===== config.mk =====
export PLATFORM = asap7
export DESIGN_NAME = load_store_unit
export DESIGN_NICKNAME = d
export VERILOG_FILES = /design/src/rtl/load_store_unit.sv
export SDC_FILE = /design/constraint.sdc
export NUM_CORES = 1
export LEC_CHECK = 0
export BUFFER_PORTS_ARGS = -buffer_cell BUFx2_ASAP7_75t_R
export CAP_MARGIN = 20
export CORE_UTILIZATION = 45
export CORNER = TC
export CTS_BUF_LIST = BUFx8_ASAP7_75t_R
export DETAILED_ROUTE_END_ITERATION = 8
export GPL_TIMING_DRIVEN = 0
export MAX_ROUTING_LAYER = M5
export PLACE_DENSITY_LB_ADDON = 0.2
export SYNTH_ARGS = -nofsm -noshare
export SYNTH_HDL_FRONTEND = slang
export SYNTH_SLANG_ARGS = --single-unit

===== constraint.sdc =====
# times in ps, capacitances in fF
create_clock -name clk -period 305 [get_ports clk]
set_input_delay 61 -clock clk [delete_from_list [all_inputs] [get_ports clk]]
set_output_delay 61 -clock clk [all_outputs]
set_load 1 [all_outputs]

===== src/rtl/load_store_unit.sv =====
// load_store_unit: one-at-a-time load/store sequencer for a word-only data
// memory (combinational read, synchronous write). It handles byte and
// halfword access with sub-word read-modify-write, and it aligns and extends
// load data. Misaligned or illegal requests are answered with an error and
// never reach memory.
module load_store_unit (
  input  logic        clk,
  input  logic        rst,
  input  logic        req_valid,
  output logic        req_ready,
  input  logic        req_write,
  input  logic [2:0]  req_funct3,
  input  logic [31:0] req_addr,
  input  logic [31:0] req_wdata,
  output logic        resp_valid,
  output logic [31:0] resp_rdata,
  output logic        resp_err,
  output logic        memRead,
  output logic        memWrite,
  output logic [31:0] addr,
  output logic [31:0] wdata,
  input  logic [31:0] rdata
);

  typedef enum logic [2:0] {
    S_IDLE, S_LOAD, S_STW, S_RMW_RD, S_RMW_WR, S_ERR, S_RESP
  } state_t;

  state_t      state_q;
  logic [2:0]  a_funct3_q;
  logic [31:0] a_addr_q;
  logic [31:0] a_wdata_q;
  logic [31:0] m_q;           // old word captured for read-modify-write
  logic [31:0] r_q;           // staged response data, published in RESP
  logic        e_q;           // staged response error flag
  logic [31:0] wdata_q;       // last written word, held while not writing
  logic        resp_valid_q;
  logic        resp_err_q;
  logic [31:0] resp_rdata_q;
  logic [31:0] merged;

  // Access legality: alignment by size, and which funct3 codes each
  // direction supports (unsigned variants exist only for loads).
  function automatic logic legal(input logic w, input logic [2:0] f3,
                                 input logic [1:0] lo);
    case (f3)
      3'b000:  legal = 1'b1;
      3'b001:  legal = !lo[0];
      3'b010:  legal = (lo == 2'b00);
      3'b100:  legal = !w;
      3'b101:  legal = !w && !lo[0];
      default: legal = 1'b0;
    endcase
  endfunction

  // Pick the addressed lane out of a little-endian word and extend it.
  function automatic logic [31:0] ext(input logic [2:0] f3,
                                      input logic [1:0] lo,
                                      input logic [31:0] w);
    logic [7:0]  b;
    logic [15:0] h;
    case (lo)
      2'd0:    b = w[7:0];
      2'd1:    b = w[15:8];
      2'd2:    b = w[23:16];
      default: b = w[31:24];
    endcase
    h = lo[1] ? w[31:16] : w[15:0];
    case (f3[1:0])
      2'b00:   ext = {{24{b[7] & !f3[2]}}, b};
      2'b01:   ext = {{16{h[15] & !f3[2]}}, h};
      default: ext = w;
    endcase
  endfunction

  // Replace the target byte/halfword of the old word with store data.
  always_comb begin
    merged = m_q;
    if (a_funct3_q[0]) begin
      if (a_addr_q[1]) merged[31:16] = a_wdata_q[15:0];
      else             merged[15:0]  = a_wdata_q[15:0];
    end else begin
      case (a_addr_q[1:0])
        2'd0:    merged[7:0]   = a_wdata_q[7:0];
        2'd1:    merged[15:8]  = a_wdata_q[7:0];
        2'd2:    merged[23:16] = a_wdata_q[7:0];
        default: merged[31:24] = a_wdata_q[7:0];
      endcase
    end
  end

  // Request FSM with registered response outputs. Address/data are only
  // latched for legal requests so the memory port holds across ERR.
  always_ff @(posedge clk) begin
    if (rst) begin
      state_q      <= S_IDLE;
      a_funct3_q   <= '0;
      a_addr_q     <= '0;
      a_wdata_q    <= '0;
      m_q          <= '0;
      r_q          <= '0;
      e_q          <= 1'b0;
      wdata_q      <= '0;
      resp_valid_q <= 1'b0;
      resp_err_q   <= 1'b0;
      resp_rdata_q <= '0;
    end else begin
      resp_valid_q <= 1'b0;
      case (state_q)
        S_IDLE: if (req_valid) begin
          a_funct3_q <= req_funct3;
          if (!legal(req_write, req_funct3, req_addr[1:0])) begin
            state_q <= S_ERR;
          end else begin
            a_addr_q  <= req_addr;
            a_wdata_q <= req_wdata;
            if (!req_write)               state_q <= S_LOAD;
            else if (req_funct3 == 3'b010) state_q <= S_STW;
            else                           state_q <= S_RMW_RD;
          end
        end
        S_LOAD: begin
          r_q     <= ext(a_funct3_q, a_addr_q[1:0], rdata);
          e_q     <= 1'b0;
          state_q <= S_RESP;
        end
        S_STW: begin
          wdata_q <= a_wdata_q;
          r_q     <= '0;
          e_q     <= 1'b0;
          state_q <= S_RESP;
        end
        S_RMW_RD: begin
          m_q     <= rdata;
          state_q <= S_RMW_WR;
        end
        S_RMW_WR: begin
          wdata_q <= merged;
          r_q     <= '0;
          e_q     <= 1'b0;
          state_q <= S_RESP;
        end
        S_ERR: begin
          r_q     <= '0;
          e_q     <= 1'b1;
          state_q <= S_RESP;
        end
        S_RESP: begin
          resp_valid_q <= 1'b1;
          resp_rdata_q <= r_q;
          resp_err_q   <= e_q;
          state_q      <= S_IDLE;
        end
        default: state_q <= S_IDLE;
      endcase
    end
  end

  // Memory port decoded from state only; rst kills strobes at once so an
  // abort never lets a pending write land.
  always_comb begin
    memRead  = !rst && (state_q == S_LOAD || state_q == S_RMW_RD);
    memWrite = !rst && (state_q == S_STW  || state_q == S_RMW_WR);
    addr     = {a_addr_q[31:2], 2'b00};
    case (state_q)
      S_STW:    wdata = a_wdata_q;
      S_RMW_WR: wdata = merged;
      default:  wdata = wdata_q;
    endcase
  end

  assign req_ready  = (state_q == S_IDLE) && !rst;
  assign resp_valid = resp_valid_q;
  assign resp_rdata = resp_rdata_q;
  assign resp_err   = resp_err_q;

endmodule


# Word level (Yosys, flattened, before mapping)
# Index checks and enable logic that the tools add are counted.
# W data, S select, Z words.
[totals] reg_bits=201 wordCells=75 output_inout_bits=101
[op_classes] n_eq_ne=14 reduce_logical=23 muxes=25 bitwise=2
[op_table] operator="$pmux W32 S2" count=3
[op_table] operator="$mux W16" count=3
[op_table] operator="$mux W8" count=6
[op_table] operator="$mux W32" count=1
[op_table] operator="$pmux W8 S3" count=1
[op_table] operator="$eq A3 B3 Y1 const B" count=5
[op_table] operator="$eq A3 B2 Y1 const B" count=3
[op_table] operator="$pmux W3 S3" count=1
[op_table] operator="$reduce_or A3 Y1" count=3
[op_table] operator="$eq A3 B1 Y1 const B" count=2
[op_table] operator="$logic_not A2 Y1" count=3
[op_table] operator="$logic_not A3 Y1" count=2
[op_table] operator="$mux W3" count=2
[op_table] operator="$mux W1" count=5
[op_table] operator="$pmux W1 S5" count=1
[op_table] operator="$eq A2 B1 Y1 const B" count=2
[op_table] operator="$logic_and A1 B1 Y1" count=4
[op_table] operator="$logic_not A1 Y1" count=4
[op_table] operator="$reduce_bool A2 Y1" count=2
[op_table] operator="$reduce_or A4 Y1" count=1
[op_table] operator="$reduce_and A3 Y1" count=1
[op_table] operator="$and A1 B1 Y1" count=2
[op_table] operator="$eq A2 B2 Y1 const B" count=1
[op_table] operator="$logic_or A1 B1 Y1" count=2
[op_table] operator="4 further kinds" count=4

# Logic depth before layout (Yosys ltp)
# Gate-level depths: netlist (run 1).
[depth] word_depth=9 ltp_mapped=8 ltp_nobuf=5

# Worst setup path before layout (run 1)
# Ideal clock, no wire load.
[synth_path] path_type="reg-to-output" from="reg state_q[0]" to="out wdata[0]" path_stages_with_launch=8 n_path_buf=2 arrival_ps=243.1 required_time_ps=244.0 path_slack_ps=0.9 cell_sequence="DFFHQNx1 > NAND2x1 > OR2x2 > BUFx2 > NAND2x2 > BUFx3 > OAI22x1 > OR2x2"
[synth_via] elab_chain_len=2 elab_cells_between_ends=3 cone_classes="eq/ne (2); mux (1)"
[synth_lines] item="start: declaration" line="29" rtl="state_t state_q;"
[synth_lines] item="start signal: assignment" line="96" rtl="state_q <= S_IDLE;"
[synth_lines] item="start signal: assignment" line="113" rtl="state_q <= S_ERR;"
[synth_lines] item="start signal: assignment" line="117" rtl="if (!req_write) state_q <= S_LOAD;"
[synth_lines] item="$eq A3 B3 Y1 or $eq A3 B2 Y1 (tied branches)" line="165" rtl="case (state_q)"
[synth_lines] item="$pmux W32 S2 *"
[synth_lines] item="end: declaration" line="21" rtl="output logic [31:0] wdata,"
# Mark *: on every way between the ends. The rest lies on a longest branch, timed or not.

# Worst setup path in the final report (run 1)
[layout_path] from="reg state_q[0]" to="out wdata[15]"
# Same word-level chain as after synthesis.

==> results of run 1 <==
-- Yosys cell counts (all sizes together) (5+ instances only) --
library cell  instances  area, um2
OR3                   5     0.4374
NAND2               149      13.15
NOR2                 18      1.575
OA211               168      19.60
AOI211               16      2.799
AO221                16      2.333
OA21                 90      9.185
OAI22                24      3.499
OR2                  27      2.362
AND2                 22      1.983
DFFHQN              201      58.61
AO22                 14      1.837
AOI21                 8     0.9331
OA22                  9      1.312
BUF                 127      10.13
AND3                 15      1.312
INV                  95      4.170
OA221                 7      1.633
AO21                 65      5.686
-- cell type report --
| type | instances | area (um2) | area share, % |
|---|---|---|---|
| Buffer | 123 | 11.02 | 6.334 |
| Clock buffer | 37 | 6.474 | 3.720 |
| Clock inverter | 8 | 0.4666 | 0.2681 |
| Inverter | 95 | 4.316 | 2.480 |
| Multi-Input combinational cell | 659 | 71.30 | 40.97 |
| Sequential cell | 201 | 58.63 | 33.69 |
| Tap cell | 130 | 3.791 | 2.178 |
| Tie cell | 2 | 0.08748 | 0.05027 |
| Timing Repair Buffer | 228 | 17.95 | 10.31 |
-- power groups by stage --
| stage | Clock [W] | Sequential [W] | Combinational [W] |
|---|---|---|---|
| final | 0.000703 | 0.000900 | 0.000567 |
| after global routing | 0.000736 | 0.000901 | 0.000591 |
| after CTS | 0.000708 | 0.000900 | 0.000548 |
| after detailed placement | 0 | 0.000924 | 0.000515 |
| after global placement | 0 | 0.000924 | 0.000513 |
| after floorplan | 0 | 0.000919 | 0.000391 |
-- registers in the layout (all words and copies together) (netlist names) --
register,count
a_addr_q,32
a_funct3_q,3
a_wdata_q,32
e_q,1
m_q,32
r_q,32
resp_err,1
resp_rdata,32
resp_valid,1
state_q,3
wdata_q,32
-- stage by stage --
step           TNS [ps]  hold WS (ps)  utilization [%]
2_1_floorplan         0         64.05                -
3_3_place_gp      -1421         64.51            51.83
3_5_place_dp      -1390         65.26            51.83
4_1_cts           -2675         4.516            55.24
5_1_grt           -3076         3.964            55.65
6_report          -2656         8.944            55.65
-- worst min path at each step --
stage	from	end	slack, ps	depth (start not counted)
global placement	wdata_q[15]	wdata_q[15]	65	2
global route	req_addr[21]	a_addr_q[21]	4	2
finish	rst	r_q[17]	9	2
floorplan	wdata_q[10]	wdata_q[10]	64	2
CTS	rst	r_q[17]	5	2
detailed placement	wdata_q[11]	wdata_q[11]	65	2
-- cells in the final DEF (no fill, tap or decap), types with 6 or more instances in the layout --
master    count
AND2x2       19
AND3x1       15
AO21x1       65
AO221x1      16
AO22x1       14
AOI211x1     16
AOI21x1       8
BUFx2       247
BUFx3        74
BUFx6f       24
BUFx8        37
DFFHQNx1    200
INVx1        93
NAND2x1     143
NAND2x2       6
NOR2x1       17
OA211x2     168
OA21x2       90
OA221x2       7
OA22x2        9
OAI22x1      24
OR2x2        25
-- routing by layer --
metal	part of all wire [%]	vias to the layer above	GRT usage (%)
M2	40	6072	28.04
M5	4.5	0	3.011
M6	0	0	-
M3	44	768	21.10
M4	11	139	3.224
M1	-	4268	-
M7	0	-	-
-- kinds of logic after synthesis --
family	count (synthesis)	share of synthesized area [%]
AOI/OAI and AO/OA	420	34.33
xor gates and xnor gates	1	0.1218
buffers and inverters	222	9.955
DFF	201	40.80
other	1	0.03044
and+or+nand+nor	238	14.77
-- repair_timing --
action | in CTS | in global routing
gates resized for setup | 76 | 30
setup endpoints to repair | 35 | 61
setup buffers | 21 | 6
pin swaps | 12 | 5
gates cloned | 1 | 1
==> results by group, run 1 <==
Status
  • Status: finished with violations
  • Violated checks: negative setup slack

Synthesis
  • Top_reg_cell synth: DFFHQNx1
  • Syn. warnings: 1
  • Post-Syn Area: 143.7 um2
  • Cell count after synthesis: 1083
  • Sequential fraction of the synthesis area: 40.80%
  • Mean Syn Cell Area: ~0.13 um2
  • Asr flop ratio synth: 0%
  • Cell variety after synth: 32
  • FF+latch count, synth: 201

Routing
  • Wirelength, routed: 3778 um
  • WL M4: between 400 and 500 um
  • WL/cell: 2.548 um
  • Vias per inst: approximately 7.6
  • Drt drc: 0
  • Detailed-routing wirelength on M2: between 1000 and 1500 um
  • Drt first pass iters: 7
  • Vias: about 11000
  • DRT antenna net count: 0
  • Detailed Route Iter0 Violations: 304
  • M3 wire len: 1677 um

Die
  • Die Wd: 19.87 um
  • Full die area: 394.7 um2
  • Initial Util: 45.94%
  • Chip Height: between 15 and 20 um
  • CORE AREA: 312.7 um2
  • I/O pins: 204
  • Site Rows: 65

Setup path
  • CP max stage delay: 73 ps
  • Crit Path Max Fanout: 10
  • Crit path DAT: 329 ps
  • Critical path class: flip-flop to output port
  • Reg2reg setup slack: -0.5 ps
  • Crit. Startpoint: state_q[0]
  • WP buf/inv: 2
  • Critical Path, Cell by Cell: AND2x4 -> NAND2x2 -> NAND2x2 -> BUFx6f -> OA22x2 -> NAND2x1 -> BUFx3
  • Worst r2r src: state_q[0]
  • CP Data Required Time: 244 ps
  • Most frequent CP cell: NAND2x2
  • Top Family by Delay on Critical Path: simple AND/OR/NAND/NOR gates
  • RR Endpoint: r_q[13]
  • Critical path's slowest cell: DFFHQNx2
  • CP endpoint: wdata[15]
  • Nature of the critical path endpoint: output port
  • Critical Path Stages: 7
  • Cells on worst reg2reg path: 9
  • Crit start category: flip-flop

Place
  • Detail Placement HPWL: 2874 um
  • IO buf count: 200
  • Placed cell count: roughly 1400
  • Place WS: -53.02 ps
  • RD Place Congestion: between 0.6 and 0.7
  • DP Area: between 150 and 200 um2

Global route
  • Number of global-route vias before repair: 10110
  • GR Overflow Total: 0
  • First-pass GRT wire length: 5584 um
  • Largest net degree at the start of global routing: 19
  • GRT Resource Usage Total: between 10% and 20%

Flow run
  • Max Cap Viol: 0

Power and ir drop
  • Clk pwr share: 32.4%
  • Tot Pwr: 0.002170 W
  • Pwr Density: roughly 12000 nW/um2
  • LEAKAGE: 180.2 nW
  • P_int: 0.001563 W
  • Psw: 0.0006069 W
  • Sequential share of power: about two fifths
  • Sw Ratio: 27.97%
  • Gate power share: 26.1%
  • Peak VDD IR: approximately 3.4 mV

Final layout
  • Nets: 1439
  • Share of layout cells above drive strength 1: 54.10%
  • Final non-filler cell total: 1483
  • Fillers: 1741
  • Layout area overhead: 21.13%
  • Fin area: 174.0 um2
  • Diode count: 0

CTS
  • CTS max path bufs: 3
  • Hold buffer count at cts: 0
  • Num CTS Buffers: 26
  • Worst skew pair latency: between 80 and 90 ps
  • Clk sink count: 201
  • CTS tree: built
  • H-tree depth: 1
  • Clk pin slew, worst setup/hold paths: around 16 ps
  • CTS root buf: BUFx8

Timing
  • Endpoints failing setup: 37
  • Peak Freq: about 2.6 GHz
  • Slew HR: 75.92%
  • Final Hold Vio Count: 0
  • Worst-Margin Slew: 77.04 ps
  • Clk_skew: between 5 and 6 ps
  • Min Tclk post-route: about 390 ps
  • Final period utilization: 128.0%
  • Setup ws final: -85.30 ps
  • Slew Viols, Final: 0
  • RSZ-0062 raised after global routing: true

Worst hold path
  • Hold Path Class: input pin to flip-flop
(Power assumes the default switching activity.)
==> run 2: changes to the inputs <==
--- a/config.mk
+++ b/config.mk
@@ -13,7 +13,7 @@
 export DETAILED_ROUTE_END_ITERATION = 8
 export GPL_TIMING_DRIVEN = 0
 export MAX_ROUTING_LAYER = M5
-export PLACE_DENSITY_LB_ADDON = 0.2
+export PLACE_DENSITY = 0.76
 export SYNTH_ARGS = -nofsm -noshare
 export SYNTH_HDL_FRONTEND = slang
 export SYNTH_SLANG_ARGS = --single-unit
==> results by group, run 2 (synthesis gave the netlist of run 1 again) <==
Setup path
  • Critical path class: flip-flop to output port
  • Critical path's slowest cell: DFFHQNx2
  • Reg2reg setup slack: 14 ps (+15 ps)
  • Critical Path, Cell by Cell: AND2x4 -> NAND2x2 -> BUFx3 -> OAI22x1 -> OR2x2 -> BUFx3
  • Cells on worst reg2reg path: 7 (-2)
  • Worst r2r src: state_q[0]
  • CP max stage delay: 73 ps (about the same)
  • Crit start category: flip-flop
  • Most frequent CP cell: BUFx3
  • Critical Path Stages: 6 (-1)
  • Crit. Startpoint: state_q[0]
  • Nature of the critical path endpoint: output port
  • CP endpoint: wdata[22]
  • Top Family by Delay on Critical Path: simple AND/OR/NAND/NOR gates
  • RR Endpoint: r_q[5]
  • WP buf/inv: 2 (unchanged)
  • Crit Path Max Fanout: 10 (unchanged)
  • Crit path DAT: 330 ps (about the same)
  • CP Data Required Time: 244 ps (about the same)

Status
  • Status: finished with violations
  • Violated checks: negative setup slack

Routing
  • Drt first pass iters: 4 (-3)
  • DRT antenna net count: 0 (unchanged)
  • Detailed-routing wirelength on M2: 1421 um (-5.1%)
  • Wirelength, routed: 3703 um (-2.0%)
  • Vias: 11270 (+0.20%)
  • M3 wire len: 1615 um (-3.7%)
  • Vias per inst: 7.589 (about the same)
  • Detailed Route Iter0 Violations: 363 (+19%)
  • WL/cell: 2.494 um (-2.1%)
  • WL M4: 481 um (+11%)
  • Drt drc: 0 (unchanged)

Global route
  • First-pass GRT wire length: 5530 um (-0.97%)
  • GR Overflow Total: 0 (unchanged)
  • GRT Resource Usage Total: 14.46% (-0.26 points)
  • Number of global-route vias before repair: 10180 (+0.72%)
  • Largest net degree at the start of global routing: 19 (unchanged)

Die
  • Chip Height: 19.87 um (unchanged)
  • Initial Util: 45.94% (unchanged)
  • Die Wd: 19.87 um (unchanged)
  • I/O pins: 204 (unchanged)
  • Full die area: 394.7 um2 (unchanged)
  • Site Rows: 65 (unchanged)
  • CORE AREA: 312.7 um2 (unchanged)

Final layout
  • Share of layout cells above drive strength 1: 53.73% (-0.38 points)
  • Diode count: 0 (unchanged)
  • Final design utilization: 55.30% (-0.35 points)
  • Layout area overhead: 20.37%
  • Nets: 1446 (+0.49%)
  • Commonest non-fill, non-tap cells in the layout: BUFx2, DFFHQNx1, OA211x2
  • Fillers: 1621 (-6.9%)
  • Fin area: 172.9 um2 (-0.63%)
  • Final non-filler cell total: 1485 (+0.13%)
  • Most common cell after layout, fill and taps aside: BUFx2

Power and ir drop
  • LEAKAGE: 178.2 nW (-1.1%)
  • Sequential share of power: 43.5% (+2.0 points)
  • Sw Ratio: 28.72% (+0.75 points)
  • P_int: 0.001474 W (-5.7%)
  • Gate power share: 27.4% (+1.3 points)
  • Pwr Density: 11960 nW/um2 (-4.1%)
  • Peak VDD IR: 3.093 mV (-9.2%)
  • Tot Pwr: 0.002069 W (-4.7%)
  • Clk pwr share: 29.1% (-3.3 points)
  • Psw: 0.0005942 W (-2.1%)

Timing
  • Clk_skew: 6.589 ps (+0.7379 ps)
  • WHS: 6.358 ps (-2.586 ps)
  • Final Hold Vio Count: 0 (unchanged)
  • Setup ws final: -85.70 ps (-0.3957 ps)
  • Final period utilization: 128.1% (+0.13 points)
  • Slew HR: 75.75% (-0.17 points)
  • Endpoints failing setup: 35 (-5.4%)
  • RSZ-0062 raised after global routing: true
  • Slew Viols, Final: 0 (unchanged)
  • Worst-Margin Slew: 77.60 ps (+0.5565 ps)
  • Peak Freq: 2.560 GHz (-0.10%)
  • Min Tclk post-route: 390.7 ps (+0.3957 ps)

Worst hold path
  • Hold Path Class: input pin to flip-flop
  • Hold_sp: rst

CTS
  • Num CTS Buffers: 24 (-7.7%)
  • CTS root buf: BUFx8
  • Clk pin slew, worst setup/hold paths: 17 ps (about the same)
  • H-tree depth: 1 (unchanged)
  • CTS max path bufs: 3 (unchanged)
  • Worst skew pair latency: 83 ps (about the same)
  • CTS tree: built
  • Clk sink count: 201 (unchanged)

Place
  • IO buf count: 200 (unchanged)
  • Detail Placement HPWL: 2827 um (-1.6%)
  • RD Place Congestion: 0.6951 (+2.6%)
  • Placed cell count: 1414 (unchanged)
  • DP Area: 162.1 um2 (unchanged)

Flow run
  • Max Cap Viol: 0 (unchanged)
## run 2: cell count changes in the layout (fill, tap and decap cells not counted)
cell,delta
BUFx2,+12
INVx1,+5
NAND2x1,+1
BUFx6f,+1
BUFx12f,-2
INVx4,+1
INVx3,-2
BUFx8,-8
INVx2,-3
BUFx3,-3
## run 2: worst min-delay path by stage
stage / endpoint / slack (ps) / cells past startpoint
after CTS: r_q[17] / 4 / 2
after detailed placement: wdata_q[11] / 65 / 2
after global routing: r_q[17] / 5 / 2
after floorplan: wdata_q[10] / 64 / 2
after global placement: wdata_q[10] / 65 / 2
final: r_q[17] / 6 / 2
## run 2: metal layers
layer / track usage, % / part of all wire [%] / vias up
M7: - / 0 / -
M6: - / 0 / 0
M5: 3.178 / 5.0 / 0
M4: 2.983 / 13 / 150
M3: 20.66 / 44 / 906
M2: 27.60 / 38 / 5936
M1: - / - / 4278
## run 2: per-stage QoR
stage / setup TNS (ps) / worst slack, ps
global route: -3035 / -95.47
global placement: -1364 / -51.69
detailed placement: -1346 / -52.48
finish: -2719 / -85.70
floorplan: 0 / 0.8988
CTS: -2653 / -84.01
## run 2: area by class of cell
type / count / area [um2] / area share, %
clock buffer: 29 / 5.074 / 2.934
tap: 130 / 3.791 / 2.192
buffer: 124 / 10.66 / 6.163
tie: 2 / 0.08748 / 0.05059
timing repair buffer: 235 / 18.55 / 10.72
clock inverter: 9 / 0.4374 / 0.2529
inverter: 95 / 4.330 / 2.504
sequential: 201 / 58.63 / 33.90
multi-input combinational: 660 / 71.38 / 41.28
## run 2: power by group through the flow
stage	Sequential [W]	Combinational (W)	Clock, W
floorplan	0.000919	0.000391	0
global placement	0.000924	0.000509	0
detailed placement	0.000924	0.000512	0
CTS	0.000899	0.000559	0.000605
global route	0.000900	0.000591	0.000630
finish	0.000899	0.000567	0.000602
## run 2: what timing repair did
item                       in CTS  in global routing
resized for setup              82                 12
setup buffers                  21                  9
cloned                          6                  0
pin swaps                      46                 14
hold buffers                    0                  0
setup endpoints to repair      35                 35
## run 2: worst register-to-register path: stages (launching register included)
cell	delay, ps
DFFHQNx2	73
BUFx3	29
BUFx6f	19
INVx4	8
AND3x1	45
BUFx2	49
OA21x2	31
OA21x2	22
==> run 3: changes to the inputs <==
==> constraint.sdc (replaced) <==
# times in ps, capacitances in fF
create_clock -name clk -period 330 [get_ports clk]
set_input_delay 66 -clock clk [delete_from_list [all_inputs] [get_ports clk]]
set_output_delay 66 -clock clk [all_outputs]
set_load 1 [all_outputs]
==> results by group, run 3 (synthesis gave the netlist of run 1 again) <==
Global route
  • GRT Resource Usage Total: 14.46% (unchanged)
  • Largest net degree at the start of global routing: 19 (unchanged)
  • First-pass GRT wire length: 5529 um (about the same)
  • Number of global-route vias before repair: 10190 (+0.039%)
  • GR Overflow Total: 0 (unchanged)

Power and ir drop
  • P_int: 0.001362 W (-7.6%)
  • LEAKAGE: 177.5 nW (-0.34%)
  • Pwr Density: 11060 nW/um2 (-7.5%)
  • Clk pwr share: 29.1% (about the same)
  • Psw: 0.0005479 W (-7.8%)
  • Sequential share of power: 43.5% (about the same)
  • Tot Pwr: 0.001910 W (-7.7%)
  • Gate power share: 27.4% (about the same)
  • Peak VDD IR: 2.854 mV (-7.7%)
  • Sw Ratio: 28.69% (-0.032 points)

Final layout
  • Most common cell after layout, fill and taps aside: BUFx2
  • Layout area overhead: 20.17%
  • Nets: 1445 (-0.069%)
  • Final design utilization: 55.21% (-0.089 points)
  • Diode count: 0 (unchanged)
  • Share of layout cells above drive strength 1: 53.55% (-0.18 points)
  • Commonest non-fill, non-tap cells in the layout: BUFx2, DFFHQNx1, OA211x2

Timing
  • Slew HR: 73.96% (-1.8 points)
  • Clk_skew: 5.730 ps (-0.8585 ps)
  • Setup ws final: -66.15 ps (+19.55 ps)
  • Final Hold Vio Count: 0 (unchanged)
  • TNS Setup: -2042 ps (+677.4 ps)
  • Final period utilization: 120.0%
  • WHS: 9.837 ps (+3.479 ps)
  • RSZ-0062 raised after global routing: true
  • Worst-Margin Slew: 83.34 ps (+5.742 ps)
  • Slew Viols, Final: 0 (unchanged)
  • Peak Freq: 2.524 GHz
  • Endpoints failing setup: 33 (-5.7%)
  • Min Tclk post-route: 396.2 ps

Setup path
  • Crit Path Max Fanout: 10 (unchanged)
  • Nature of the critical path endpoint: output port
  • CP Data Required Time: 264 ps (+20 ps)
  • Critical path class: flip-flop to output port
  • Crit start category: flip-flop
  • Crit path DAT: 330 ps (about the same)

Routing
  • DRT antenna net count: 0 (unchanged)
  • Vias: 11310 (+0.36%)
  • Drt drc: 0 (unchanged)
  • Vias per inst: 7.622 (+0.43%)
  • Detailed Route Iter0 Violations: 339 (-6.6%)
  • WL/cell: 2.495 um (about the same)
  • Wirelength, routed: 3702 um (about the same)
  • Drt first pass iters: 4 (unchanged)

Place
  • Detail Placement HPWL: 2827 um (unchanged)
  • IO buf count: 200 (unchanged)
  • Place WS: -37.48 ps (+15.00 ps)
  • RD Place Congestion: 0.6951 (unchanged)

CTS
  • Hold buffer count at cts: 0 (unchanged)
  • CTS max path bufs: 3 (unchanged)
  • CTS tree: built
  • Num CTS Buffers: 24 (unchanged)
  • H-tree depth: 1 (unchanged)
  • CTS root buf: BUFx8
  • Clk pin slew, worst setup/hold paths: 17 ps (about the same)
  • Clk sink count: 201 (unchanged)
  • Worst skew pair latency: 83 ps (about the same)

Die
  • Full die area: 394.7 um2 (unchanged)
  • I/O pins: 204 (unchanged)
  • CORE AREA: 312.7 um2 (unchanged)
  • Initial Util: 45.94% (unchanged)
  • Chip Height: 19.87 um (unchanged)
  • Site Rows: 65 (unchanged)
  • Die Wd: 19.87 um (unchanged)

Status
  • Violated checks: negative setup slack
  • Status: finished with violations

Worst hold path
  • Hold Path Class: input pin to flip-flop

Flow run
  • Max Cap Viol: 0 (unchanged)
==> run 3: cell types whose count changed in the layout (fill, tap and decap cells not counted) <==
cell | previous run | this run
INVx4 | 2 | 1
BUFx6f | 25 | 24
INVx3 | 1 | 0
BUFx2 | 259 | 260
BUFx3 | 71 | 70
NAND2x2 | 6 | 5
INVx2 | 2 | 3
INVx1 | 98 | 99
NAND2x1 | 144 | 145
==> run 3: metal layers <==
layer	track usage [%]	up-vias	wire length (um)	share of wire (%)
M7	-	-	0	0
M3	20.66	898	1615	44
M5	3.178	0	186	5.0
M6	-	0	0	0
M4	2.983	151	473	13
M2	27.60	5986	1426	39
M1	-	4276	-	-
==> run 3: timing repair <==
| item | 4_1_cts | 5_1_grt |
|---|---|---|
| pin swaps | 46 | 13 |
| setup endpoints to repair | 35 | 33 |
| setup buffers | 21 | 8 |
| gates resized for setup | 82 | 5 |
| gates cloned | 6 | 0 |
==> run 3: metrics by stage <==
step	cell area [um2]	instances
after floorplan	143.7	1084
after global placement	162.1	1414
after detailed placement	162.1	1414
after CTS	171.9	1476
after global routing	172.7	1484
final	172.7	1484
==> run 3: final timing paths <==
path,start,to,slack (ps),cells after the start
worst max-delay path,state_q[0],wdata[22],-66,6
worst min-delay path,rst,r_q[17],10,2
worst max register to register,state_q[0],r_q[30],41,7
worst min register to register,wdata_q[11],wdata_q[11],65,2
==> run 3: critical path, cell delays in order (launching register included) <==
cell and delay, ps:
DFFHQNx2 74, AND2x4 31, NAND2x2 24, BUFx3 43
OAI22x1 22, OR2x2 28, BUFx3 18
==> run 3: final cells by class <==
class | count | area [um2]
buffer | 124 | 10.66
clock buffer | 29 | 5.074
clock inverter | 9 | 0.4374
fill | 1621 | 140.1
inverter | 95 | 4.272
multi-input combinational | 660 | 71.33
sequential | 201 | 58.63
tap | 130 | 3.791
tie | 2 | 0.08748
timing repair buffer | 234 | 18.39
==> run 3: power by group through the flow <==
stage	Clock [W]	Combinational, W	Sequential (W)
3_5_place_dp	0	0.000473	0.000854
2_1_floorplan	0	0.000362	0.000849
6_report	0.000556	0.000522	0.000831
3_3_place_gp	0	0.000470	0.000854
5_1_grt	0.000582	0.000544	0.000832
4_1_cts	0.000559	0.000516	0.000831
